--- config.mk ---
export PLATFORM = asap7
export DESIGN_NAME = i2s_cfg_ctrl
export DESIGN_NICKNAME = d
export VERILOG_FILES = /design/src/rtl/i2s_cfg_ctrl.sv
export SDC_FILE = /design/constraint.sdc
export NUM_CORES = 1
export LEC_CHECK = 0
export ABC_AREA = 0
export BUFFER_PORTS_ARGS = -buffer_cell BUFx2_ASAP7_75t_R
export CAP_MARGIN = 20
export CORE_UTILIZATION = 35
export CORNER = WC
export CTS_CLUSTER_SIZE = 28
export DETAILED_ROUTE_END_ITERATION = 10
export PLACE_DENSITY = 0.59
export SLEW_MARGIN = 40
export SYNTH_ARGS = -nofsm -noshare
export SYNTH_HDL_FRONTEND = slang
export SYNTH_SLANG_ARGS = --single-unit
--- constraint.sdc ---
# times in ps, capacitances in fF
create_clock -name clk -period 810 [get_ports clk]
set_input_delay 81 -clock clk [delete_from_list [all_inputs] [get_ports clk]]
set_output_delay 81 -clock clk [all_outputs]
set_load 5 [all_outputs]
--- src/rtl/i2s_cfg_ctrl.sv ---
// i2s_cfg_ctrl -- configuration/control unit for the I2S transceiver.
//
// The host writes shadow registers over a simple strobe bus. A commit
// command arms a transfer of the shadow set into the active configuration.
// The transfer happens at the next frame boundary or, with the link
// disabled, on the next clock edge. It only happens when the shadow set
// passes the legality check; an illegal set raises a sticky error instead.
//
// Ports:
//   clk, rst          system clock, asynchronous active-high reset
//   wr_en, rd_en      host write / read strobes
//   addr, wdata       host register address and write data
//   rdata, rd_valid   registered read data, valid one cycle after rd_en
//   frame_start       one-cycle frame boundary pulse from the WS generator
//   cfg_*             active configuration towards clock gen / serdes
//   cfg_update        one-cycle pulse when the active configuration changed
//
// Register map:
//   0 CTRL   (RW shadow) [1:0] mode, [3:2] standard, [5:4] word_size,
//                        [7:6] slot_size field, [9:8] sample_rate, [31] enable
//   1 CHEN   (RW shadow) [NUM_CH-1:0] slot enables
//   2 STATUS (RO)        [0] pending, [1] err, [2] active enable
//   3 CMD    (WO, reads 0) [0] commit, [1] clear err
//
// Host bus handshake: there is no back-pressure. A write is accepted on
// every edge where wr_en is high. A read is accepted on every edge where
// rd_en is high; rd_valid is high for exactly the following cycle with
// rdata holding the register value as it was before that edge. A write and
// a read on the same edge are both performed, and the read sees the old
// value.

module i2s_cfg_ctrl #(
  parameter int NUM_CH = 2,
  parameter int DATA_W = 32,
  parameter int ADDR_W = 2
) (
  input  logic              clk,
  input  logic              rst,
  input  logic              wr_en,
  input  logic              rd_en,
  input  logic [ADDR_W-1:0] addr,
  input  logic [DATA_W-1:0] wdata,
  output logic [DATA_W-1:0] rdata,
  output logic              rd_valid,
  input  logic              frame_start,
  output logic              cfg_enable,
  output logic [1:0]        cfg_mode,
  output logic [1:0]        cfg_standard,
  output logic [1:0]        cfg_word_size,
  output logic              cfg_slot_size,
  output logic [1:0]        cfg_sample_rate,
  output logic [NUM_CH-1:0] cfg_ch_en,
  output logic              cfg_update
);

  // Enable sits at bit 31; on a narrower bus it moves to the top bit.
  localparam int EN_BIT = (DATA_W > 31) ? 31 : DATA_W - 1;

  localparam logic [ADDR_W-1:0] A_CTRL = ADDR_W'(0);
  localparam logic [ADDR_W-1:0] A_CHEN = ADDR_W'(1);
  localparam logic [ADDR_W-1:0] A_STAT = ADDR_W'(2);
  localparam logic [ADDR_W-1:0] A_CMD  = ADDR_W'(3);

  // Slots 0 and 1 are the only ones a non-TDM standard may enable.
  localparam logic [NUM_CH-1:0] LO_SLOTS = NUM_CH'(3);

  typedef enum logic [0:0] {
    ST_IDLE = 1'b0,
    ST_WAIT = 1'b1
  } state_t;

  // FSM and active configuration
  state_t            state_q;
  logic              err_q;
  logic              cfg_update_q;
  logic              act_en_q;
  logic [1:0]        act_mode_q;
  logic [1:0]        act_std_q;
  logic [1:0]        act_word_q;
  logic              act_slot_q;
  logic [1:0]        act_rate_q;
  logic [NUM_CH-1:0] act_chen_q;

  // Shadow registers
  logic              sh_en_q;
  logic [1:0]        sh_mode_q;
  logic [1:0]        sh_std_q;
  logic [1:0]        sh_word_q;
  logic [1:0]        sh_slot_q;
  logic [1:0]        sh_rate_q;
  logic [NUM_CH-1:0] sh_chen_q;

  // Read port
  logic [DATA_W-1:0] rdata_q;
  logic [DATA_W-1:0] rdata_d;
  logic              rd_valid_q;

  // Decoded host strobes
  logic wr_ctrl;
  logic wr_chen;
  logic cmd_commit;
  logic cmd_clr_err;

  logic pending;
  logic apply_now;
  logic shadow_legal;
  logic chen_hi;

  // Only some wdata bits carry register fields; fold the rest here.
  logic unused_wdata;
  assign unused_wdata = ^wdata;

  assign wr_ctrl     = wr_en && (addr == A_CTRL);
  assign wr_chen     = wr_en && (addr == A_CHEN);
  assign cmd_commit  = wr_en && (addr == A_CMD) && wdata[0];
  assign cmd_clr_err = wr_en && (addr == A_CMD) && wdata[1];

  assign pending   = (state_q == ST_WAIT);
  // A disabled link has no frame timing to respect, so apply at once.
  assign apply_now = pending && (!act_en_q || frame_start);

  // Legality of the shadow set as it stands before the current edge.
  always_comb begin
    chen_hi      = |(sh_chen_q & ~LO_SLOTS);
    shadow_legal = 1'b1;
    if (sh_word_q == 2'b11) begin
      shadow_legal = 1'b0;
    end
    if (sh_slot_q[1]) begin
      shadow_legal = 1'b0;
    end
    if ((sh_word_q != 2'b00) && (sh_slot_q == 2'b00)) begin
      shadow_legal = 1'b0;
    end
    if ((sh_std_q == 2'b11) && (NUM_CH <= 2)) begin
      shadow_legal = 1'b0;
    end
    if ((sh_std_q != 2'b11) && chen_hi) begin
      shadow_legal = 1'b0;
    end
    if (sh_en_q && (sh_chen_q == '0)) begin
      shadow_legal = 1'b0;
    end
  end

  // Commit FSM plus active configuration. The apply decision is taken on
  // the edge that leaves WAIT; there is no separate apply state.
  always_ff @(posedge clk or posedge rst) begin
    if (rst) begin
      state_q      <= ST_IDLE;
      err_q        <= 1'b0;
      cfg_update_q <= 1'b0;
      act_en_q     <= 1'b0;
      act_mode_q   <= 2'b00;
      act_std_q    <= 2'b00;
      act_word_q   <= 2'b00;
      act_slot_q   <= 1'b0;
      act_rate_q   <= 2'b00;
      act_chen_q   <= '1;
    end else begin
      cfg_update_q <= 1'b0;
      if (cmd_clr_err) begin
        err_q <= 1'b0;
      end
      case (state_q)
        ST_IDLE: begin
          if (cmd_commit) begin
            state_q <= ST_WAIT;
          end
        end
        ST_WAIT: begin
          // A further commit while waiting is deliberately ignored.
          if (apply_now) begin
            state_q <= ST_IDLE;
            if (shadow_legal) begin
              act_en_q     <= sh_en_q;
              act_mode_q   <= sh_mode_q;
              act_std_q    <= sh_std_q;
              act_word_q   <= sh_word_q;
              act_slot_q   <= sh_slot_q[0];
              act_rate_q   <= sh_rate_q;
              act_chen_q   <= sh_chen_q;
              cfg_update_q <= 1'b1;
            end else begin
              // Placed after the clear above so a same-edge error wins.
              err_q <= 1'b1;
            end
          end
        end
        default: begin
          state_q <= ST_IDLE;
        end
      endcase
    end
  end

  // Read mux over the pre-edge register contents.
  always_comb begin
    rdata_d = '0;
    if (addr == A_CTRL) begin
      rdata_d[1:0]   = sh_mode_q;
      rdata_d[3:2]   = sh_std_q;
      rdata_d[5:4]   = sh_word_q;
      rdata_d[7:6]   = sh_slot_q;
      rdata_d[9:8]   = sh_rate_q;
      rdata_d[EN_BIT] = sh_en_q;
    end else if (addr == A_CHEN) begin
      rdata_d[NUM_CH-1:0] = sh_chen_q;
    end else if (addr == A_STAT) begin
      rdata_d[2:0] = {act_en_q, err_q, pending};
    end
  end

  // Shadow registers and registered read port.
  always_ff @(posedge clk or posedge rst) begin
    if (rst) begin
      sh_en_q    <= 1'b0;
      sh_mode_q  <= 2'b00;
      sh_std_q   <= 2'b00;
      sh_word_q  <= 2'b00;
      sh_slot_q  <= 2'b00;
      sh_rate_q  <= 2'b00;
      sh_chen_q  <= '1;
      rdata_q    <= '0;
      rd_valid_q <= 1'b0;
    end else begin
      if (wr_ctrl) begin
        sh_mode_q <= wdata[1:0];
        sh_std_q  <= wdata[3:2];
        sh_word_q <= wdata[5:4];
        sh_slot_q <= wdata[7:6];
        sh_rate_q <= wdata[9:8];
        sh_en_q   <= wdata[EN_BIT];
      end
      if (wr_chen) begin
        sh_chen_q <= wdata[NUM_CH-1:0];
      end
      rd_valid_q <= rd_en;
      if (rd_en) begin
        rdata_q <= rdata_d;
      end
    end
  end

  assign rdata           = rdata_q;
  assign rd_valid        = rd_valid_q;
  assign cfg_enable      = act_en_q;
  assign cfg_mode        = act_mode_q;
  assign cfg_standard    = act_std_q;
  assign cfg_word_size   = act_word_q;
  assign cfg_slot_size   = act_slot_q;
  assign cfg_sample_rate = act_rate_q;
  assign cfg_ch_en       = act_chen_q;
  assign cfg_update      = cfg_update_q;

endmodule

==> results.tsv, run 1 <==
metric	value	unit
outcome	complete, no violations	
FILL cells	440	
Chip Width	10.99	um
Post-Route Skew	10.02	ps
post-placement setup slack	383.5	ps
initial DRC count	45	
Synth area leaders	DFFASRHQNx1 (54%), OA21x2 (6.5%), BUFx2 (6.4%)	
Tot GR Track Use	5.607	%
Top Family by Delay on Critical Path	compound AO/OA/AOI/OAI gates	
largest family of logic cells by synthesized area	compound AO/OA/AOI/OAI gates	
Synth area leader	DFFASRHQNx1	
post-synth top area share	53.61	%
Clk pin slew, worst setup/hold paths	66	ps
Initial Util	36.74	%
Ports	85	
#FFs+latches synth	40	
placed insts	333	
crit-path cells	OA221x2, OA221x2, NAND2x2, OA21x2	
average size of a mapped cell	0.1458	um^2
total power divided by cell area	4125	mW/mm^2
Final period util	54.17	%
number of global-route vias before repair	1825	
mean routed wirelength per cell	1.532	um
Post-Syn Area	28.29	um^2
CTS tree	done	
net switching power	58.61	uW
critical path arrival	496	ps
# diodes	0	
Core Box Area	76.98	um^2
vias per inst	5.430	
routability cong.	0.5130	
min cycle time layout	438.8	ps
Total Wirelength	524	um
sw frac	41.08	%
largest net degree at the start of global routing	23	
area added between synthesis and finish	22.27	%
top-count cell post-synth	DFFASRHQNx1	
Fin. Hold Viols	0	
most frequent cell on the critical path	OA221x2	
critical-path maximum fanout	14	
CP peak stage delay	134	ps
final setup vio count	0	
power share of the clock group	16.3	%
M2 WL	192	um
startpoint types	flop	
CP Class	flop to flop	
quantity of gates resized following cts	0	
peak supply drop	1006	uV
Hold WS	17.95	ps
Logic pwr share	37.8	%
post-route ant nets	0	
row count	32	
DRC viols	0	
Leak	292.0	nW
crit path buf inv count	0	
slew margin rel.	52.47	%
sequential share of the synthesized area	53.61	%
Synth Flop Type	DFFASRHQNx1	
Ys Warns	1	
WP data required	867	ps
synth unique cells	21	
first-pass detailed-route iteration total	2	
nets	316	
first-pass GRT wire length	862	um
Detailed Place HPWL	409.4	um
XOR/XNOR share of the synthesized area	0	%
worst skew pair latency	84	ps
total of max-cap violations	0	
Post-Synthesis Cells	194	
asr flop ratio synth	100.0	%
grt ovf	0	
IO buf count	42	
M4 WL post-DR	46	um
area fraction in compound gates after synthesis	20.31	%
share of cells above drive strength 1	29.86	%
clk sinks	40	
critical path endpoint category	flop	
internal power	83.76	uW
actual slew at the worst max-slew pin	152.1	ps
fin. max-slew vios	0	
CTS buffer count	5	
CTS Buffer Depth	2	
Synth top cells by count	DFFASRHQNx1 (40), INVx1 (35), BUFx2 (25)	
die area	120.8	um^2
DR WL M3	249	um
Final WS setup	371.2	ps
Worst R2R Setup Slack	371	ps
Post-CTS Hold Fix Bufs	0	
Root Driver	BUFx2	
Adder-Cell Fraction of Synth Area	0	%
post-CTS setup buffer count	0	
H-tree Lvls	2	
Reg power frac	45.9	%
Final Non-Filler Cells	342	
Die Y-Extent	10.99	um
worst min path class	primary input to flop	
post-route setup TNS	0	ps
fmax	2279	MHz
vias	1857	
RSZ-0062 raised after global routing	no	
critical path's slowest cell	DFFASRHQNx1	
post-synthesis simple-gate area fraction	11.75	%
final core occ	44.92	%
-- worst register-to-register path, delay by kind of cell, from the launching register on --
kind | cells | stage delay (ps)
AOI/OAI and AO/OA | 3 | 203
and+or+nand+nor | 1 | 78
DFF | 1 | 134
-- registers in the layout, summed over array words and instances (netlist names), 2 cells and up --
register         count
cfg_ch_en            2
cfg_mode             2
cfg_sample_rate      2
cfg_standard         2
cfg_word_size        2
rdata               11
sh_chen_q            2
sh_mode_q            2
sh_rate_q            2
sh_slot_q            2
sh_std_q             2
sh_word_q            2
-- power groups by stage --
stage	clock network (mW)	logic, mW	registers, mW
2_1_floorplan	0	0.0439	0.0656
3_3_place_gp	0	0.0534	0.0670
3_5_place_dp	0	0.0541	0.0670
4_1_cts	0.0237	0.0542	0.0657
5_1_grt	0.0249	0.0567	0.0665
6_report	0.0232	0.0539	0.0655
-- worst paths after layout --
path                                    endpoint  cells after the start         start
worst max-delay path                cfg_ch_en[0]                      4  sh_word_q[1]
worst min register to register          rdata[9]                      1      rdata[9]
max in group asynchronous           sh_chen_q[0]                      6           rst
worst min-delay path                sh_rate_q[1]                      2      wdata[9]
min in group asynchronous       cfg_word_size[1]                      3           rst
worst max register to register      cfg_ch_en[0]                      4  sh_word_q[1]
-- layout by cell type (no fill, tap or decap), types with 3 or more instances in the layout --
master       count
DFFASRHQNx1     40
TIEHIx1         40
INVx1           34
AOI21x1         11
AO21x1           7
OR3x1            6
TIELOx1         21
BUFx2           50
OA21x2          18
AND3x1          10
OAI22x1          9
AND2x2           3
NAND2x1         13
-- kinds of logic (layout without fill, tap and decap cells) --
kind of cell	count (synthesis)	in the layout
compound gates	49	49
buf+inv	66	91
other cells	2	61
flops	40	40
simple gates	37	37
-- metal layers --
| layer | vias up | global-route usage (%) | part of all wire (%) |
|---|---|---|---|
| M4 | 39 | 2.577 | 8.8 |
| M3 | 109 | 10.76 | 48 |
| M2 | 1007 | 11.35 | 37 |
| M7 | - | 0 | 0 |
| M1 | 702 | - | - |
| M5 | 0 | 3.018 | 6.9 |
| M6 | 0 | 0 | 0 |
-- stage by stage --
| step | power (mW) | area (um^2) |
|---|---|---|
| global placement | 0.1204 | 33.58 |
| finish | 0.1427 | 34.58 |
| global route | 0.1481 | 34.58 |
| detailed placement | 0.1211 | 33.87 |
| CTS | 0.1436 | 34.51 |
| floorplan | 0.1095 | 30.87 |
-- layout make-up --
type	instances	area, um^2	share of cell area [%]
clock buffers	5	0.3645	1.054
repair buffers	47	3.572	10.33
clock inverters	3	0.2770	0.8010
tie cells	61	2.668	7.715
flip-flops and latches	40	15.16	43.84
multi-input cells	86	9.069	26.22
well taps	64	1.866	5.396
inverters	36	1.604	4.637
No activity file was read; power rests on OpenSTA's default activity.
==> run 2: changes to the inputs <==
==> constraint.sdc (replaced) <==
# times in ps, capacitances in fF
create_clock -name clk -period 436 [get_ports clk]
set_input_delay 43.6 -clock clk [delete_from_list [all_inputs] [get_ports clk]]
set_output_delay 43.6 -clock clk [all_outputs]
set_load 5 [all_outputs]
==> run 2 against run 1 <==
Total power increased by 89%. Combinational power up 91%. Register-to-register slack got worse by 340 ps. Via count up 3.7%. Routed wire length unchanged. Setup slack worse by 340 ps. Critical path depth is 1 higher. Final cell count grew 5.3%. Critical endpoint is now cfg_mode[1]. Count of clock-buffer cells in the layout is 1 higher. Utilization rose by 1.8 points. Non-clock buffer count rose by 18.
==> results.tsv, run 2 (synthesized netlist as in run 1, its figures left out) <==
metric	value	unit
area added between synthesis and finish	27.27	%
critical path arrival	482	ps
Die Y-Extent	10.99	um
DR WL M3	243	um
Final period util	92.76	%
M2 WL	195	um
max FFs per register	11	
clk sinks	40	
Detailed Place HPWL	401.9	um
peak supply drop	1924	uV
Post-Route Skew	8.188	ps
grt ovf	0	
Fin. Hold Viols	0	
mean routed wirelength per cell	1.456	um
leading cell type in the layout, fill and taps excluded	BUFx2	
number of global-route vias before repair	1812	
worst skew pair latency	81	ps
Post-CTS Hold Fix Bufs	13	
total of max-cap violations	0	
actual slew at the worst max-slew pin	152.1	ps
# diodes	0	
Leak	313.4	nW
die area	120.8	um^2
Total Wirelength	524	um
RSZ-0062 raised after global routing	no	
largest net degree at the start of global routing	27	
initial DRC count	42	
most frequent cell on the critical path	OA221x2	
quantity of gates resized following cts	0	
CTS tree	done	
Root Driver	BUFx2	
Power Total	270.2	uW
share of cells above drive strength 1	34.12	%
fin. max-slew vios	0	
Chip Width	10.99	um
post-route ant nets	0	
Top Family by Delay on Critical Path	compound AO/OA/AOI/OAI gates	
first-pass detailed-route iteration total	3	
slew margin rel.	52.47	%
outcome	complete, no violations	
Tot GR Track Use	5.556	%
fmax	2473	MHz
startpoint types	flop	
Ports	85	
min cycle time layout	404.4	ps
row count	32	
CP peak stage delay	134	ps
critical path's slowest cell	DFFASRHQNx1	
routability cong.	0.5075	
total power divided by cell area	7506	mW/mm^2
H-tree Lvls	2	
critical path endpoint category	flop	
Initial Util	36.74	%
DRC viols	0	
WP data required	513	ps
vias	1926	
crit-path cells	OA221x2, OA221x2, NAND2x2, BUFx2, AOI21x1	
post-route setup TNS	0	ps
Clk pin slew, worst setup/hold paths	61	ps
CTS buffer count	5	
critical-path maximum fanout	11	
IO buf count	42	
Core Box Area	76.98	um^2
final setup vio count	0	
CP Class	flop to flop	
most frequent cells in the layout	BUFx2 (66), DFFASRHQNx1 (40), TIEHIx1 (40)	
worst min path class	primary input to flop	
first-pass GRT wire length	860	um
crit path buf inv count	1	
M4 WL post-DR	44	um
post-CTS setup buffer count	0	
nets	334	
CTS Buffer Depth	2	
vias per inst	5.350	
==> run 2: cell types whose count changed in the layout (fill, tap and decap cells not counted) <==
cell,delta
BUFx2,+16
BUFx3,+2
BUFx8,+1
INVx4,-1
INVx5,+1
INVx6,-1
==> run 2: final timing paths <==
kind,startpoint,to,slack [ps],cells past startpoint
min,wdata[3],sh_std_q[1],11,3
max in group asynchronous,rst,rdata[6],271,6
min reg2reg,rdata[6],rdata[6],80,1
max,sh_word_q[1],cfg_mode[1],32,5
max reg2reg,sh_word_q[1],cfg_mode[1],32,5
min in group asynchronous,rst,rd_valid,17,4
==> run 2: tightest hold or removal path, cell delays in order <==
cell and delay, ps:
BUFx2 23, BUFx2 27, OA21x2 34
==> run 2: per-stage QoR <==
| step | util (%) | std cells | instance area, um^2 | hold WS [ps] | setup WS [ps] |
|---|---|---|---|---|---|
| floorplan | - | 253 | 30.87 | 24.74 | 83.32 |
| global placement | 44.03 | 335 | 33.90 | 81.90 | 40.02 |
| detailed placement | 44.03 | 335 | 33.90 | 82.58 | 36.59 |
| CTS | 46.19 | 356 | 35.56 | 6.446 | 27.98 |
| global route | 46.76 | 360 | 36.00 | 1.725 | 15.29 |
| finish | 46.76 | 360 | 36.00 | 10.76 | 31.59 |
==> run 2: cell type report <==
class | count | area [um^2]
clock buffer | 6 | 0.5395
clock inverter | 2 | 0.1750
fill | 443 | 40.98
inverter | 36 | 1.604
multi-input combinational | 86 | 9.069
sequential | 40 | 15.16
tap | 64 | 1.866
tie | 61 | 2.668
timing repair buffer | 65 | 4.913
==> run 2: per-layer routing <==
metal | global-route usage (%) | vias to the layer above | part of all wire [%]
M1 | - | 738 | -
M2 | 11.63 | 1049 | 37
M3 | 10.17 | 99 | 46
M4 | 2.544 | 40 | 8.4
M5 | 3.224 | 0 | 7.6
M6 | 0 | 0 | 0
M7 | 0 | - | 0
==> run 2: power by group <==
group	leakage, nW	switching, mW	internal [mW]
Clock	10.8	0.0289	0.0173
Sequential	102	0.0166	0.105
Combinational	201	0.0621	0.0402
